<file path="src/rtl/pc_pkg.sv">
`default_nettype none
// ============================================================================
// Module   : pc_pkg
// Purpose  : Shared constants, next-PC source encoding and word alignment
//            helper for the program-counter unit.
// Revision : 1.0 - initial release
// ============================================================================
package pc_pkg;

    localparam int INSTR_BYTES = 4;
    // Widest address the alignment helper handles; callers zero-extend into it.
    localparam int MAX_XLEN    = 64;

    typedef enum logic [2:0] {
        SRC_HOLD  = 3'd0,
        SRC_SEQ   = 3'd1,
        SRC_JUMP  = 3'd2,
        SRC_RET   = 3'd3,
        SRC_REDIR = 3'd4,
        SRC_TRAP  = 3'd5
    } pc_src_e;

    function automatic logic [MAX_XLEN-1:0] align_word(input logic [MAX_XLEN-1:0] addr);
        return addr & ~MAX_XLEN'(3);
    endfunction

endpackage
`default_nettype wire

</file>
<file path="src/rtl/pc_ras.sv">
`default_nettype none
// ============================================================================
// Module   : pc_ras
// Purpose  : Circular return-address stack; a push when full overwrites the
//            oldest entry. Pointer and count clear asynchronously on clr.
// Revision : 1.0 - initial release
// ============================================================================
module pc_ras #(
    parameter int RAS_DEPTH = 4,
    parameter int XLEN      = 32
) (
    input  logic                         clk,
    input  logic                         clr,
    input  logic                         push,
    input  logic                         pop,
    input  logic [XLEN-1:0]              push_data,
    output logic [XLEN-1:0]              top,
    output logic [$clog2(RAS_DEPTH):0]   count,
    output logic                         empty,
    output logic                         full
);

    localparam int c_ptr_w = $clog2(RAS_DEPTH);

    logic [XLEN-1:0]    r_mem [RAS_DEPTH];
    logic [c_ptr_w-1:0] r_ptr;
    logic [c_ptr_w:0]   r_count;
    logic [c_ptr_w-1:0] w_top_idx;
    logic               w_pop;

    // r_ptr is the next free slot; the top of stack sits just below it.
    assign w_top_idx = r_ptr - c_ptr_w'(1);
    assign top       = r_mem[w_top_idx];
    assign count     = r_count;
    assign empty     = (r_count == '0);
    assign full      = (r_count == (c_ptr_w+1)'(RAS_DEPTH));
    assign w_pop     = pop & ~empty;

    always_ff @(posedge clk or posedge clr) begin
        if (clr) begin
            r_ptr   <= '0;
            r_count <= '0;
        end else begin
            unique case ({push, w_pop})
                2'b10: begin
                    r_ptr <= r_ptr + c_ptr_w'(1);
                    if (!full) begin
                        r_count <= r_count + (c_ptr_w+1)'(1);
                    end
                end
                2'b01: begin
                    r_ptr   <= w_top_idx;
                    r_count <= r_count - (c_ptr_w+1)'(1);
                end
                default: ;
            endcase
        end
    end

    // Simultaneous push and pop replaces the top entry in place.
    always_ff @(posedge clk) begin
        if (push) begin
            r_mem[w_pop ? w_top_idx : r_ptr] <= push_data;
        end
    end

endmodule
`default_nettype wire

</file>
<file path="src/rtl/pc_unit.sv">
`default_nettype none
// ============================================================================
// Module   : pc_unit
// Purpose  : Fetch program counter with trap/redirect/return/jump priority
//            flushes, sequential advance and a return-address stack.
// Revision : 1.0 - initial release
// ============================================================================
module pc_unit
    import pc_pkg::*;
#(
    parameter int              XLEN         = 32,
    parameter logic [XLEN-1:0] RESET_VECTOR = '0,
    parameter logic [XLEN-1:0] TRAP_VECTOR  = XLEN'(32'h0000_0100),
    parameter int              RAS_DEPTH    = 4
) (
    input  logic                       clk,
    input  logic                       clr,
    output logic                       fetch_valid,
    input  logic                       fetch_ready,
    input  logic                       stall,
    input  logic                       trap,
    input  logic                       redirect_valid,
    input  logic [XLEN-1:0]            redirect_target,
    input  logic                       jump_valid,
    input  logic [XLEN-1:0]            jump_target,
    input  logic                       jump_link,
    input  logic                       ret_valid,
    output logic [XLEN-1:0]            pc,
    output logic                       misalign,
    output logic                       ras_underflow,
    output logic [$clog2(RAS_DEPTH):0] ras_count
);

    logic [XLEN-1:0]     r_pc;
    logic                r_fetch_valid;
    logic                r_misalign;
    logic                r_underflow;

    pc_src_e             w_src;
    logic [XLEN-1:0]     w_raw;
    logic [XLEN-1:0]     w_pc_inc;
    logic [XLEN-1:0]     w_aligned;
    logic [MAX_XLEN-1:0] w_al_ext;
    logic                w_accept;
    logic                w_flush;
    logic                w_misalign;
    logic                w_underflow;
    logic                w_push;
    logic                w_pop;
    logic [XLEN-1:0]     w_ras_top;
    logic                w_ras_empty;
    logic                w_ras_full_unused;

    assign w_accept = r_fetch_valid & fetch_ready & ~stall;
    assign w_pc_inc = r_pc + XLEN'(INSTR_BYTES);

    always_comb begin
        w_src = SRC_HOLD;
        w_raw = r_pc;
        if (trap) begin
            w_src = SRC_TRAP;
            w_raw = TRAP_VECTOR;
        end else if (redirect_valid) begin
            w_src = SRC_REDIR;
            w_raw = redirect_target;
        end else if (ret_valid) begin
            w_src = SRC_RET;
            w_raw = w_ras_empty ? TRAP_VECTOR : w_ras_top;
        end else if (jump_valid) begin
            w_src = SRC_JUMP;
            w_raw = jump_target;
        end else if (w_accept) begin
            w_src = SRC_SEQ;
            w_raw = w_pc_inc;
        end
    end

    assign w_flush     = (w_src != SRC_HOLD) && (w_src != SRC_SEQ);
    assign w_misalign  = w_flush & (|w_raw[1:0]);
    assign w_underflow = (w_src == SRC_RET) & w_ras_empty;
    assign w_push      = (w_src == SRC_JUMP) & jump_link;
    assign w_pop       = (w_src == SRC_RET) & ~w_ras_empty;
    assign w_al_ext    = align_word(MAX_XLEN'(w_raw));

    if (XLEN < MAX_XLEN) begin : g_trunc
        logic [MAX_XLEN-XLEN-1:0] w_unused_hi;
        assign {w_unused_hi, w_aligned} = w_al_ext;
    end else begin : g_full
        assign w_aligned = w_al_ext;
    end

    always_ff @(posedge clk or posedge clr) begin
        if (clr) begin
            r_pc          <= RESET_VECTOR;
            r_fetch_valid <= 1'b0;
            r_misalign    <= 1'b0;
            r_underflow   <= 1'b0;
        end else begin
            r_fetch_valid <= 1'b1;
            r_misalign    <= w_misalign;
            r_underflow   <= w_underflow;
            if (w_src != SRC_HOLD) begin
                r_pc <= w_aligned;
            end
        end
    end

    pc_ras #(
        .RAS_DEPTH (RAS_DEPTH),
        .XLEN      (XLEN)
    ) u_ras (
        .clk       (clk),
        .clr       (clr),
        .push      (w_push),
        .pop       (w_pop),
        .push_data (w_pc_inc),
        .top       (w_ras_top),
        .count     (ras_count),
        .empty     (w_ras_empty),
        .full      (w_ras_full_unused)
    );

    assign pc            = r_pc;
    assign fetch_valid   = r_fetch_valid;
    assign misalign      = r_misalign;
    assign ras_underflow = r_underflow;

endmodule
`default_nettype wire

</file>
<file path="config.mk">
export PLATFORM = ihp-sg13g2
export DESIGN_NAME = pc_unit
export DESIGN_NICKNAME = d
export VERILOG_FILES = /design/src/rtl/pc_pkg.sv /design/src/rtl/pc_ras.sv /design/src/rtl/pc_unit.sv
export SDC_FILE = /design/constraint.sdc
export NUM_CORES = 1
export LEC_CHECK = 0
export BUFFER_PORTS_ARGS = -buffer_cell sg13g2_buf_2
export CORE_MARGIN = 22
export CORE_UTILIZATION = 45
export CTS_CLUSTER_DIAMETER = 80
export DETAILED_ROUTE_END_ITERATION = 12
export GPL_ROUTABILITY_DRIVEN = 0
export PLACE_DENSITY_LB_ADDON = 0.25
export SLEW_MARGIN = 20
export SYNTH_ARGS = -nofsm -noshare
export SYNTH_HDL_FRONTEND = slang
export SYNTH_HIERARCHICAL = 1
export SYNTH_SLANG_ARGS = --single-unit
</file>
<file path="constraint.sdc">
create_clock -name clk -period 2.5 [get_ports clk]
set_input_delay 0.5 -clock clk [delete_from_list [all_inputs] [get_ports clk]]
set_output_delay 0.5 -clock clk [all_outputs]
set_load 0.02 [all_outputs]
</file>
<file path="ihp-sg13g2_excerpts/config.mk">
# Some lines of ihp-sg13g2/config.mk
# The design's config.mk overrides what is set with ?=.
export DONT_USE_CELLS += \
sg13g2_lgcp_1 \
sg13g2_sighold \
sg13g2_slgcp_1 \
sg13g2_dfrbp_2
export CORE_MARGIN ?= 17.5
export PLACE_DENSITY ?= 0.65
export MIN_ROUTING_LAYER    ?= Metal2
export MAX_ROUTING_LAYER    ?= Metal5
</file>
<file path="ihp-sg13g2_excerpts/tech.lef">
# Some lines of ihp-sg13g2/lef/sg13g2_tech.lef
LAYER Metal1
  TYPE ROUTING ;
  DIRECTION HORIZONTAL ;
  PITCH 0.42 ;
  WIDTH 0.16 ;
END Metal1
LAYER Metal2
  TYPE ROUTING ;
  DIRECTION VERTICAL ;
  PITCH 0.48 ;
  WIDTH 0.20 ;
END Metal2
LAYER Metal3
  TYPE ROUTING ;
  DIRECTION HORIZONTAL ;
  PITCH 0.42 ;
  WIDTH 0.20 ;
END Metal3
LAYER Metal4
  TYPE ROUTING ;
  DIRECTION VERTICAL ;
  PITCH 0.48 ;
  WIDTH 0.20 ;
END Metal4
LAYER Metal5
  TYPE ROUTING ;
  DIRECTION HORIZONTAL ;
  PITCH 0.42 ;
  WIDTH 0.20 ;
END Metal5
# Some lines of ihp-sg13g2/lef/sg13g2_stdcell.lef
SITE CoreSite
  CLASS CORE ;
  SIZE 0.48 BY 3.78 ;
END CoreSite
</file>
<file path="ihp-sg13g2_excerpts/setRC.tcl">
# Some lines of ihp-sg13g2/setRC.tcl
# kohm/um and pF/um, for estimates until the routed wires are extracted.
set_layer_rc -layer Metal2 -resistance 2.53519E-03 -capacitance 1.69121E-04
set_layer_rc -layer Metal3 -resistance 1.54329E-03 -capacitance 1.82832E-04
set_layer_rc -layer Metal4 -resistance 6.31424E-04 -capacitance 1.66454E-04
set_layer_rc -layer Metal5 -resistance 6.84051E-04 -capacitance 8.57431E-05
set_wire_rc -signal -resistance 2.07259E-03 -capacitance 1.73072E-04
set_wire_rc -clock -resistance 2.48603E-03 -capacitance 1.44812E-04
</file>
<file path="ihp-sg13g2_excerpts/cells.lib">
/* Excerpt of the cell library that the flow read, with its values unchanged. Cells: for some kinds
   of gate, the type with the most instances after synthesis of run 1. It also covers part of the
   worst setup path after synthesis of run 1. Some of that path's arcs have their delay table, with
   only the index points near the path's slews and loads. Of an arc's conditions, only those that
   set its delay on the path are kept. The other tables are samples, cut to their first index
   points. Other cells, attributes and tables are omitted. */
/* ihp-sg13g2/lib/sg13g2_stdcell_typ_1p20V_25C.lib */
library (sg13g2_stdcell_typ_1p20V_25C) {
  delay_model : table_lookup;
  capacitive_load_unit (1,pf);
  leakage_power_unit : "1pW";
  time_unit : "1ns";
  voltage_unit : "1V";
  input_threshold_pct_fall : 50;
  input_threshold_pct_rise : 50;
  nom_temperature : 25;
  nom_voltage : 1.2;
  output_threshold_pct_fall : 50;
  output_threshold_pct_rise : 50;
  slew_lower_threshold_pct_fall : 20;
  slew_lower_threshold_pct_rise : 20;
  slew_upper_threshold_pct_fall : 80;
  slew_upper_threshold_pct_rise : 80;
  operating_conditions (sg13g2_stdcell_typ_1p20V_25C) {
    process : 1;
    temperature : 25;
    voltage : 1.2;
  }
  power_lut_template (POWER_7x7ds1) {
    variable_1 : input_transition_time;
    variable_2 : total_output_net_capacitance;
  }
  lu_table_template (TIMING_DELAY_7x7ds1) {
    variable_1 : input_net_transition;
    variable_2 : total_output_net_capacitance;
  }
  power_lut_template (passive_POWER_7x1ds1) {
    variable_1 : input_transition_time;
  }
  cell (sg13g2_a22oi_1) {
    area : 10.8486;
    pin (Y) {
      direction : "output";
      function : "!((A1*A2)+(B1*B2))";
      timing () {
        related_pin : "A2";
        timing_sense : negative_unate;
        timing_type : combinational;
        when : "(A1 * B1)";
        cell_fall (TIMING_DELAY_7x7ds1) {
          index_1 ("0.0966, 0.174");
          index_2 ("0.001, 0.0234");
          values ( \
            "0.0785711, 0.180684", \
            "0.0991092, 0.213344" \
          );
        }
      }
    }
    pin (A1) {
      direction : "input";
      capacitance : 0.00310361;
    }
    pin (A2) {
      direction : "input";
      capacitance : 0.00309569;
    }
    pin (B1) {
      direction : "input";
      capacitance : 0.00303787;
    }
    pin (B2) {
      direction : "input";
      capacitance : 0.00301539;
    }
  }
  cell (sg13g2_and3_1) {
    area : 12.7008;
    pin (X) {
      direction : "output";
      function : "(A*B*C)";
      timing () {
        related_pin : "C";
        timing_sense : positive_unate;
        timing_type : combinational;
        cell_rise (TIMING_DELAY_7x7ds1) {
          index_1 ("0.0186, 0.0966");
          index_2 ("0.001, 0.0234");
          values ( \
            "0.102966, 0.178324", \
            "0.132, 0.208011" \
          );
        }
      }
    }
    pin (A) {
      direction : "input";
      capacitance : 0.00253572;
    }
    pin (B) {
      direction : "input";
      capacitance : 0.00251441;
    }
    pin (C) {
      direction : "input";
      capacitance : 0.00252248;
    }
  }
  cell (sg13g2_buf_1) {
    area : 7.2576;
    pin (X) {
      direction : "output";
      function : "A";
      timing () {
        related_pin : "A";
        timing_sense : positive_unate;
        timing_type : combinational;
        cell_rise (TIMING_DELAY_7x7ds1) {
          index_1 ("0.0186, 0.0966");
          index_2 ("0.001, 0.0234, 0.039");
          values ( \
            "0.0497009, 0.115315, 0.158891", \
            "0.0829743, 0.149228, 0.192875" \
          );
        }
      }
    }
    pin (A) {
      direction : "input";
      capacitance : 0.00226339;
    }
  }
  cell (sg13g2_dfrbpq_1) {
    area : 48.9888;
    cell_leakage_power : 510.516;
    pin (Q) {
      direction : "output";
      function : "IQ";
    }
    pin (CLK) {
      direction : "input";
      capacitance : 0.00276968;
      internal_power () {
        rise_power (passive_POWER_7x1ds1) {
          index_1 ("0.0186, 0.0966");
          values ( \
            "0.0110468, 0.0106605" \
          );
        }
      }
    }
    pin (D) {
      direction : "input";
      capacitance : 0.00141962;
    }
    pin (RESET_B) {
      direction : "input";
      capacitance : 0.00508666;
    }
    ff (IQ,IQN) {
      clear : "RESET_B'";
      clocked_on : "CLK";
      next_state : "D";
    }
  }
  cell (sg13g2_mux2_1) {
    area : 18.144;
    cell_leakage_power : 246.339;
    pin (X) {
      direction : "output";
      function : "(!S*A0)+(S*A1)";
      timing () {
        related_pin : "S";
        timing_sense : negative_unate;
        timing_type : combinational;
        when : "(A0 * !A1)";
        cell_rise (TIMING_DELAY_7x7ds1) {
          index_1 ("0.0186, 0.0966");
          index_2 ("0.001, 0.0234");
          values ( \
            "0.115562, 0.184804", \
            "0.148863, 0.218209" \
          );
        }
      }
      internal_power () {
        related_pin : "S";
        rise_power (POWER_7x7ds1) {
          index_1 ("0.0186, 0.0966");
          index_2 ("0.001, 0.0234, 0.039");
          values ( \
            "0.00907677, 0.00945737, 0.00948487", \
            "0.00898543, 0.00934673, 0.00940513" \
          );
        }
      }
    }
    pin (A0) {
      direction : "input";
      capacitance : 0.00278055;
    }
    pin (A1) {
      direction : "input";
      capacitance : 0.00288461;
    }
    pin (S) {
      direction : "input";
      capacitance : 0.00505031;
    }
  }
  cell (sg13g2_nand2_1) {
    area : 7.2576;
    pin (Y) {
      direction : "output";
      function : "!(A*B)";
      timing () {
        related_pin : "B";
        timing_sense : negative_unate;
        timing_type : combinational;
        cell_fall (TIMING_DELAY_7x7ds1) {
          index_1 ("0.0186, 0.0966, 0.174");
          index_2 ("0.001, 0.0234, 0.039");
          values ( \
            "0.0350609, 0.128175, 0.191859", \
            "0.0596944, 0.16506, 0.229528", \
            "0.0739712, 0.196359, 0.264002" \
          );
        }
      }
    }
    pin (A) {
      direction : "input";
      capacitance : 0.00288593;
    }
    pin (B) {
      direction : "input";
      capacitance : 0.00297812;
    }
  }
  cell (sg13g2_nor3_1) {
    area : 9.072;
    pin (Y) {
      direction : "output";
      function : "!(A+B+C)";
      timing () {
        related_pin : "C";
        timing_sense : negative_unate;
        timing_type : combinational;
        cell_rise (TIMING_DELAY_7x7ds1) {
          index_1 ("0.0186, 0.0966");
          index_2 ("0.001, 0.0234");
          values ( \
            "0.05497, 0.255903", \
            "0.079928, 0.28532" \
          );
        }
      }
    }
    pin (A) {
      direction : "input";
      capacitance : 0.00301098;
    }
    pin (B) {
      direction : "input";
      capacitance : 0.00302226;
    }
    pin (C) {
      direction : "input";
      capacitance : 0.00289876;
    }
  }
  cell (sg13g2_o21ai_1) {
    area : 9.072;
    cell_leakage_power : 126.64;
    pin (Y) {
      direction : "output";
      function : "!((A1+A2)*B1)";
    }
    pin (A1) {
      direction : "input";
      capacitance : 0.00337155;
    }
    pin (A2) {
      direction : "input";
      capacitance : 0.0033406;
    }
    pin (B1) {
      direction : "input";
      capacitance : 0.00320963;
    }
  }
}
</file>
* Yosys cells after proc, flatten, opt, wreduce, memory -nomap -nowiden
Memories as Yosys holds them, arrays and structs flattened.
Cells that the tools add are included.
** Word-level totals
- Bits in registers :: 38
- RAM bits :: 128
- Input bits :: 73
- Output and inout bits :: 38
- Memories kept :: 1
** Memories
- u_ras.r_mem :: depth 4, width 32, rd ports 1, clocked after Yosys merged registers in 0, wr ports 1, RTL line pc_ras.sv:25 : logic [XLEN-1:0] r_mem [RAS_DEPTH];
** Cells by class
- Add/sub/neg operators :: 5
- Eq/ne operators :: 7
- Multiplexer cells :: 17
- Bitwise logic cells :: 9
- Reductions and logical operators :: 8
** Operator list (number)
- $mux W32 :: 6
- $add A32 B3 Y32 const B :: 1
- $mux W3 :: 3
- $and A1 B1 Y1 :: 7
- $eq A3 B2 Y1 const B :: 2
- $mux W2 :: 3
- $pmux W3 S2 :: 1
- $reduce_bool A5 Y1 :: 1
- $pmux W2 S2 :: 1
- $reduce_and A2 Y1 :: 2
- $add A3 B1 Y3 const B :: 1
- $eq A3 B3 Y1 const B :: 1
- $logic_not A3 Y1 :: 1
- $mux W1 :: 3
- $ne A3 B1 Y1 const B :: 1
- $reduce_bool A3 Y1 :: 1
- $sub A3 B1 Y3 const B :: 1
- $add A2 B1 Y2 const B :: 1
- $eq A2 B1 Y1 const B :: 1
- $eq A2 B2 Y1 const B :: 1
- $ne A2 B2 Y1 const B :: 1
- $not A1 Y1 :: 2
- $reduce_bool A2 Y1 :: 1
- $reduce_or A2 Y1 :: 1
- 2 further kinds :: 2

* Logic depth before layout (Yosys ltp)
Gate-level depths: netlist of run 1.
- Depth after elaboration :: 13
- Gate-level depth with buffers :: 15
- Gate-level depth less buffers :: 8

* By module
Netlist of run 1, hierarchy kept.
** Modules (own cells, without submodules)
- pc_ras :: times used 1, cells each 366, area an instance 10842.8 µm², sequential area each 6515.5 µm²
- pc_unit :: times used 1, cells each 452, area an instance 5928.5 µm², sequential area each 1616.6 µm²

* Worst setup path after synthesis of run 1
No wires, ideal clock.
- Kind :: input-to-reg
- Start :: in jump_valid
- End :: mem u_ras.r_mem[3][10]
- Arrival :: 1962 ps
- Path slack :: 420 ps
- Cell stages on the path :: 12
- Path buffers :: 6
- Path through :: buf_1 nor2b_1 buf_2 buf_2 and3_1 buf_1 nand2_1 nor3_1 a22oi_1 buf_2 buf_2 mux2_1
** On the way
- Word-level cells in the longest chain between the ends :: 8
** Ends and longest elaborated chain
- from (decl) :: RTL line pc_unit.sv:24 : input logic jump_valid,
- $mux W2 :: RTL line pc_unit.sv:69 : end else if (jump_valid) begin
- $mux W2 :: RTL line pc_unit.sv:66 : end else if (ret_valid) begin
- $mux W3 :: RTL line pc_unit.sv:63 : end else if (redirect_valid) begin
- $mux W3 :: RTL line pc_unit.sv:60 : if (trap) begin
- $eq A3 B2 Y1 :: RTL line pc_unit.sv:81 : assign w_push = (w_src == SRC_JUMP) & jump_link;
- $and A1 B1 Y1 :: RTL line pc_unit.sv:81
- named net w_push :: RTL line pc_unit.sv:48 : logic w_push;
- $mux W1 :: RTL line pc_ras.sv:62 : if (push) begin
- $mux W1 :: RTL line pc_ras.sv:63 : r_mem[w_pop ? w_top_idx : r_ptr] <= push_data;
- to (decl) :: RTL line pc_ras.sv:25
The timed path passes the listed nets, and every way through them passes these cells.

* Worst setup path after layout of run 1
- Start :: reg u_ras.r_count[2], in the netlist u_ras/count[2]
- End :: mem u_ras.r_mem[3][7]
** On the way
- Word-level cells in the longest chain between the ends :: 5
** Ends and longest elaborated chain
- from (decl) :: RTL line pc_ras.sv:27 : logic [c_ptr_w:0] r_count;
- from (signal assigned) :: RTL line pc_ras.sv:48 : r_count <= r_count + (c_ptr_w+1)'(1);
- from (signal assigned) :: RTL line pc_ras.sv:53 : r_count <= r_count - (c_ptr_w+1)'(1);
- $logic_not A3 Y1 :: RTL line pc_ras.sv:35 : assign empty = (r_count == '0);
- named net w_ras_empty :: RTL line pc_unit.sv:51 : logic w_ras_empty;
- $not A1 Y1 :: RTL line pc_unit.sv:82 : assign w_pop = (w_src == SRC_RET) & ~w_ras_empty;
- $and A1 B1 Y1 :: RTL line pc_unit.sv:82
- named net w_pop :: RTL line pc_unit.sv:49 : logic w_pop;
- $and A1 B1 Y1 :: RTL line pc_ras.sv:37 : assign w_pop = pop & ~empty;
- $mux W2 :: RTL line pc_ras.sv:63
The timed path passes the listed nets, and every way through them passes these cells.

* Cells and area after synthesis of run 1, for the excerpt's cell types
** Instances and area
- dfrbpq_1 :: number 166, total area 8132.1 µm²
- mux2_1 :: number 134, total area 2431.3 µm²
- o21ai_1 :: number 48, total area 435.5 µm²
- nand2_1 :: number 39, total area 283.0 µm²
- buf_1 :: number 38, total area 275.8 µm²
- a22oi_1 :: number 27, total area 292.9 µm²
- and3_1 :: number 8, total area 101.6 µm²
- nor3_1 :: number 8, total area 72.6 µm²
- types not in the excerpt (27) :: number 350, total area 4746.5 µm²
- total :: number 818, total area 16771.3 µm²

* Slew, load and delay along the worst setup path after synthesis of run 1
No wires, ideal clock.
** Start of the path
- Kind :: input-to-reg
- Input arrival :: 0.5000 ns
** Arcs
- buf_1 :: pins A to X, edge in and out rise to rise, input slew 0.0000 ns, fanout 7, output load 0.0189 pF, arc delay 0.0941 ns, arrival at the output 0.5941 ns
- nor2b_1 :: pins B_N to Y, edge in and out rise to rise, input slew 0.0856 ns, fanout 3, output load 0.0088 pF, arc delay 0.1463 ns, arrival at the output 0.7403 ns
- buf_2 :: pins A to X, edge in and out rise to rise, input slew 0.0906 ns, fanout 10, output load 0.0306 pF, arc delay 0.1366 ns, arrival at the output 0.8770 ns
- buf_2 :: pins A to X, edge in and out rise to rise, input slew 0.0740 ns, fanout 10, output load 0.0305 pF, arc delay 0.1284 ns, arrival at the output 1.0053 ns
- and3_1 :: pins C to X, edge in and out rise to rise, input slew 0.0735 ns, fanout 2, output load 0.0049 pF, arc delay 0.1366 ns, arrival at the output 1.1418 ns
- buf_1 :: pins A to X, edge in and out rise to rise, input slew 0.0423 ns, fanout 10, output load 0.0341 pF, arc delay 0.1554 ns, arrival at the output 1.2973 ns
- nand2_1 :: pins B to Y, edge in and out rise to fall, input slew 0.1468 ns, fanout 1, output load 0.0028 pF, arc delay 0.0784 ns, arrival at the output 1.3757 ns
- nor3_1 :: pins C to Y, edge in and out fall to rise, input slew 0.0440 ns, fanout 2, output load 0.0063 pF, arc delay 0.1112 ns, arrival at the output 1.4869 ns
- a22oi_1 :: pins A2 to Y, edge in and out rise to fall, input slew 0.1206 ns, fanout 1, output load 0.0026 pF, arc delay 0.0924 ns, arrival at the output 1.5793 ns
- buf_2 :: pins A to X, edge in and out fall to fall, input slew 0.0530 ns, fanout 5, output load 0.0177 pF, arc delay 0.0998 ns, arrival at the output 1.6790 ns
- buf_2 :: pins A to X, edge in and out fall to fall, input slew 0.0408 ns, fanout 10, output load 0.0500 pF, arc delay 0.1369 ns, arrival at the output 1.8160 ns
- mux2_1 :: pins S to X, edge in and out fall to rise, input slew 0.0869 ns, fanout 1, output load 0.0014 pF, arc delay 0.1460 ns, arrival at the output 1.9619 ns
** End of the path
- Arrival :: 1.9619 ns
- Required time :: 2.3822 ns
- Path slack :: 0.4202 ns

==> results of run 1 <==
## worst paths after layout
path,startpoint,to,slack (ns),cells after the start
max in group asynchronous,clr,misalign,1.42,4
min in group asynchronous,clr,u_ras/r_ptr[0],0.47,2
worst max register to register,u_ras/count[2],u_ras/r_mem[3][7],0.39,8
worst max-delay path,u_ras/count[2],u_ras/r_mem[3][7],0.39,8
worst min-delay path,u_ras/r_mem[0][8],u_ras/r_mem[0][8],0.31,1
worst min register to register,u_ras/r_mem[0][8],u_ras/r_mem[0][8],0.31,1
## state kept, by name, indices dropped and copies added (netlist names)
name	cells
ras_underflow	1
fetch_valid	1
pc	30
misalign	1
u_ras/r_ptr	2
u_ras/r_mem	128
u_ras/count	3
## metrics by stage
step	hold slack [ns]	total power [W]	util
after floorplan	0.299	0.00467	-
after global placement	0.308	0.00489	0.506
after detailed placement	0.310	0.00490	0.506
after CTS	0.298	0.00769	0.548
after global routing	0.284	0.00790	0.548
final	0.314	0.00769	0.548
## metal layers
metal | global-route usage | wire (µm) | part of all wire | up-vias
Metal1 | - | - | - | 3594
Metal2 | 0.211 | 18700 | 0.50 | 3322
Metal3 | 0.152 | 17500 | 0.47 | 211
Metal4 | 0.00206 | 1280 | 0.034 | 7
Metal5 | 0 | 47 | 0.0013 | -
## final cells by class
cell class | instances | area share
tie cells | 139 | 0.0506
inverters | 30 | 0.00828
clock buffers | 49 | 0.0754
repair buffers | 195 | 0.0825
multi-input cells | 536 | 0.374
flip-flops and latches | 166 | 0.408
clock inverters | 6 | 0.00164
## power by group through the flow
| stage | sequential [W] | clock (W) | combinational [W] |
|---|---|---|---|
| floorplan | 0.00406 | 0 | 0.000610 |
| global placement | 0.00408 | 0 | 0.000804 |
| detailed placement | 0.00409 | 0 | 0.000808 |
| CTS | 0.00406 | 0.00282 | 0.000815 |
| global route | 0.00408 | 0.00294 | 0.000876 |
| finish | 0.00405 | 0.00281 | 0.000816 |
==> impl_results.rst, run 1 <==
.. list-table::
   :header-rows: 1

   * - Metric
     - Value
   * - First-pass GRT wire length
     - 56100 µm
   * - Type of the worst setup path
     - reg2reg
   * - Filler instances
     - 1958
   * - Top-level port count
     - 111
   * - Number of buffers created by CTS
     - 49
   * - Rel. slew slack
     - 0.773
   * - Finished Cell Area
     - 0.0199 mm²
   * - Nature of the critical path startpoint
     - register
   * - Peak VDD IR
     - 10.0 mV
   * - Maximum number of pins on one net before global-route repair
     - 17
   * - Average size of a mapped cell
     - 20.5 µm²
   * - Final instance count without filler cells
     - 1121
   * - Cell internal power dissipation
     - 0.00628 W
   * - Max Clk Rate
     - 475 MHz
   * - Slowest cell on the critical path
     - a22oi_1
   * - Net Switching
     - 0.00140 W
   * - Final hold violations
     - 0
   * - Core area
     - 0.0364 mm²
   * - Global-route usage over all layers
     - 0.0898
   * - Diode count
     - 0
   * - Total number of H-tree levels
     - 5
   * - Failing checks
     - max-fanout violations
   * - Post-detailed-route count of antenna-violating nets
     - 0
   * - Largest fanout on the critical path
     - 8
   * - Pwr dens
     - 386 mW/mm²
   * - Yosys warnings
     - 4
   * - Number of sinks handled by clock tree synthesis
     - 166
   * - Clk slew on worst S/H paths
     - 0.03 ns
   * - Starting density of the core
     - 0.461
   * - Root Buffer Master
     - buf_8
   * - Combinational power share
     - 0.106
   * - Worst clock skew
     - 0.00785 ns
   * - Number of gates resized after cts
     - 0
   * - Syn Std Cell Area
     - 0.0168 mm²
   * - Fin crit share
     - 0.843
   * - Setup total negative slack
     - 0 ns
   * - Largest delay share family, worst path
     - simple AND/OR/NAND/NOR gates
   * - Proportion of layout cells with a drive suffix above 1
     - 0.156
   * - Pin slew with the least headroom to its limit
     - 0.570 ns
   * - Leakage power of the design
     - 1150 nW
   * - Antenna violations before repair
     - 0
   * - Net total in the final layout
     - 1190
   * - Area overhead of the layout relative to synthesis
     - 18.9%
   * - Post-Place Worst Slack
     - 0.309 ns
   * - Unrepaired setup endpoints after global routing
     - false
   * - Clock tree from TritonCTS
     - done
   * - Port-buffer cells
     - 108
   * - Post-CTS repair timing setup buffer count
     - 0
   * - Maximum single-stage delay on the critical path
     - 0.40 ns
   * - Full die area
     - 0.0562 mm²
   * - Number of violations of the max-capacitance limit
     - 0
   * - Via count of the first global-routing pass
     - 7462
   * - CP Data Arrival Time
     - 2.36 ns
   * - Inserted tap cell count
     - 0
   * - Number of buffers on the longest clock path
     - 3
   * - Final critical delay including setup and external delays
     - 2.11 ns
   * - Cell-by-cell trace of the critical path
     - or3_1 > inv_1 > nor2b_1 > and2_1 > nand2_1 > a22oi_1 > buf_1 > mux2_1
   * - Detailed-route vias per instance
     - 6.36
   * - HP Class
     - reg2reg
   * - Top library cells by usage in the layout, fill and taps aside
     - dfrbpq_1, mux2_1, tiehi
   * - Number of max-fanout violations in the final report
     - 1
   * - Area used by multi-input combinational logic
     - 0.00745 mm²
   * - Synthesized instance count
     - 817
   * - Wirelength, routed
     - 37600 µm
   * - Estimated wirelength of the detail-placed design
     - 28700 µm
   * - Die height
     - 237 µm
   * - Relative contribution of sequential cells to total power
     - 0.528
   * - Fraction of power spent switching nets
     - 0.182
   * - Required time of the critical path
     - 2.75 ns
   * - Std cell rows
     - 50
   * - Category of the worst setup path capture point
     - register
   * - Number of max-slew violations in the final report
     - 0
   * - Grt total ovfl
     - 0
   * - Insertion delay of the later-clocked pin in the worst-skew pair
     - 0.38 ns
   * - Run status
     - finished with violations
   * - Count of TritonRoute iterations in the first routing pass
     - 4
   * - Seq. cell area
     - 0.00813 mm²
   * - Most frequent standard cell in the layout excluding fill and tap cells
     - dfrbpq_1
   * - Setup slack of the critical path after layout
     - 0.393 ns
   * - Count of vias placed by the detailed router
     - 7134
   * - Placed instance count
     - 1066
   * - Area post-placement
     - 0.0184 mm²
   * - Clock network fraction of total power
     - 0.366
   * - Final setup viols
     - 0
   * - Hold-fix buffers at CTS
     - 0
   * - Iteration-0 DRC count of the detailed router
     - 391
   * - Worst path bufs/invs
     - 2
   * - Die outline width
     - 237 µm
   * - Final routed wire length divided by cell count
     - 33.5 µm
   * - Number of DRC violations after detailed routing
     - 0
(Power assumes the default switching activity.)
==> inputs of run 2 (changes only) <==
--- a/config.mk
+++ b/config.mk
@@ -5,6 +5,7 @@
 export SDC_FILE = /design/constraint.sdc
 export NUM_CORES = 1
 export LEC_CHECK = 0
+export ABC_AREA = 1
 export BUFFER_PORTS_ARGS = -buffer_cell sg13g2_buf_2
 export CORE_MARGIN = 22
 export CORE_UTILIZATION = 45
==> constraint.sdc (replaced) <==
create_clock -name clk -period 1.9 [get_ports clk]
set_input_delay 0.38 -clock clk [delete_from_list [all_inputs] [get_ports clk]]
set_output_delay 0.38 -clock clk [all_outputs]
set_load 0.02 [all_outputs]
==> impl_results.rst, run 2 <==
.. list-table::
   :header-rows: 1

   * - Metric
     - Value
   * - Top library cells by usage in the layout, fill and taps aside
     - nand2_1, dfrbpq_1, buf_1
   * - Total number of H-tree levels
     - 5
   * - Critical hold path startpoint
     - trap
   * - Top register by number of flip-flops
     - u_ras/r_mem
   * - Detailed-route vias per instance
     - 5.87
   * - Grt total ovfl
     - 0
   * - Number of max-slew violations in the final report
     - 0
   * - Std cell rows
     - 50
   * - Post-detailed-route count of antenna-violating nets
     - 0
   * - Count of vias placed by the detailed router
     - 9291
   * - HP Class
     - in2reg
   * - Nature of the critical path startpoint
     - register
   * - Setup slack of the critical path after layout
     - -0.428 ns
   * - Area post-placement
     - 0.0199 mm²
   * - Number of violations of the max-capacitance limit
     - 0
   * - Final hold violations
     - 0
   * - Worst flop-to-flop path startpoint
     - pc[3]
   * - Seq. cell area
     - 0.00814 mm²
   * - First-pass GRT wire length
     - 62800 µm
   * - Via count of the first global-routing pass
     - 9153
   * - Die outline width
     - 237 µm
   * - Full die area
     - 0.0561 mm²
   * - Number of sinks handled by clock tree synthesis
     - 166
   * - Pwr dens
     - 580 mW/mm²
   * - Yosys warnings
     - 4
   * - Required time of the critical path
     - 2.15 ns
   * - Worst clock skew
     - 0.00679 ns
   * - Average size of a mapped cell
     - 14.9 µm²
   * - CP Launch Point
     - pc[3]
   * - Global-route usage over all layers
     - 0.0979
   * - Number of buffers created by CTS
     - 49
   * - Area used by multi-input combinational logic
     - 0.00736 mm²
   * - Estimated wirelength of the detail-placed design
     - 31900 µm
   * - Inserted tap cell count
     - 0
   * - Top-level port count
     - 111
   * - Hold-fix buffers at CTS
     - 0
   * - Core area
     - 0.0364 mm²
   * - Category of the worst setup path capture point
     - register
   * - Wirelength, routed
     - 41200 µm
   * - Final critical delay including setup and external delays
     - 2.33 ns
   * - Type of the worst setup path
     - reg2reg
   * - Post-Place Worst Slack
     - -0.371 ns
   * - Antenna violations before repair
     - 0
   * - Peak VDD IR
     - 10.1 mV
   * - Diode count
     - 0
   * - Number of flip-flops in the largest register
     - 128
   * - Clk slew on worst S/H paths
     - 0.03 ns
   * - Number of buffers on the longest clock path
     - 3
   * - Number of max-fanout violations in the final report
     - 1
   * - Failing checks
     - max-fanout violations, negative setup slack
   * - Final routed wire length divided by cell count
     - 26.0 µm
   * - Pin slew with the least headroom to its limit
     - 0.317 ns
   * - Synthesized instance count
     - 1126
   * - Number of DRC violations after detailed routing
     - 0
   * - Utilization of the core after routing
     - 0.602
   * - Filler instances
     - 1959
   * - Most frequent standard cell in the layout excluding fill and tap cells
     - nand2_1
   * - Rel. slew slack
     - 0.874
   * - Leakage power of the design
     - 1040 nW
   * - Port-buffer cells
     - 108
   * - Clock tree from TritonCTS
     - done
   * - Insertion delay of the later-clocked pin in the worst-skew pair
     - 0.37 ns
   * - Area overhead of the layout relative to synthesis
     - 30.8%
   * - Max Clk Rate
     - 430 MHz
   * - Die height
     - 237 µm
   * - Starting density of the core
     - 0.460
   * - Run status
     - finished with violations
   * - Largest fanout on the critical path
     - 5
   * - Fin crit share
     - 1.23
   * - Net total in the final layout
     - 1652
   * - Iteration-0 DRC count of the detailed router
     - 625
   * - Proportion of layout cells with a drive suffix above 1
     - 0.186
   * - CP Data Arrival Time
     - 2.58 ns
   * - Count of TritonRoute iterations in the first routing pass
     - 4
   * - Syn Std Cell Area
     - 0.0167 mm²
   * - Unrepaired setup endpoints after global routing
     - true
   * - Final setup viols
     - 51
   * - Root Buffer Master
     - buf_8
   * - Finished Cell Area
     - 0.0219 mm²
   * - Maximum number of pins on one net before global-route repair
     - 17
run 2: metrics by stage:
step,std cells,power [W],TNS (ns),hold WS (ns)
detailed placement,1491,0.00895,-18.14,0.277
global route,1584,0.0132,-25.38,0.123
floorplan,1262,0.00786,-12.35,0.263
global placement,1489,0.00890,-8.45,0.274
CTS,1567,0.0127,-12.91,0.123
finish,1584,0.0127,-11.89,0.158
run 2: timing repair:
item                       4_1_cts  5_1_grt
setup buffers                   25       29
setup endpoints to repair       62      138
resized for setup               15       32
pin swaps                       36       71
run 2: where the power goes:
group	internal (W)	total, W	switching, W
combinational	0.00112	0.00283	0.00172
clock	0.00251	0.00370	0.00119
sequential	0.00586	0.00617	0.000308
total	0.00949	0.0127	0.00322
run 2: final cells by class:
| cell class | count | share of cell area |
|---|---|---|
| flip-flops and latches | 166 | 0.372 |
| multi-input cells | 807 | 0.336 |
| repair buffers | 357 | 0.160 |
| clock buffers | 50 | 0.0690 |
| tie cells | 139 | 0.0461 |
| inverters | 59 | 0.0153 |
| clock inverters | 6 | 0.00149 |
run 2: worst max-delay path, cell delays in order, from the launching register on:
cell,delay (ns)
dfrbpq_2,0.19
nand2_2,0.06
nor3_2,0.10
nand4_1,0.15
buf_2,0.13
nor3_2,0.11
nand4_1,0.13
buf_4,0.12
nor3_2,0.09
nand4_1,0.10
buf_2,0.11
nor3_2,0.09
nand3_1,0.13
nor3_2,0.16
nand3_1,0.15
xnor2_1,0.10
buf_2,0.12
nand4_1,0.12
nand2_1,0.06
run 2: worst paths after layout:
kind | end | slack [ns] | cells past startpoint
max | u_ras/r_mem[2][31] | -0.43 | 18
min | misalign | 0.16 | 2
max reg2reg | u_ras/r_mem[2][31] | -0.43 | 18
min reg2reg | u_ras/r_mem[1][6] | 0.28 | 2
max in group asynchronous | pc[18] | 1.15 | 4
min in group asynchronous | ras_underflow | 0.29 | 2
run 2: metal layers:
layer / vias to the layer above / track usage / wire [µm]
Metal1: 4748 / - / -
Metal2: 4216 / 0.253 / 21700
Metal4: 2 / 0.00190 / 2020
Metal5: - / 0 / 6
Metal3: 325 / 0.148 / 17400
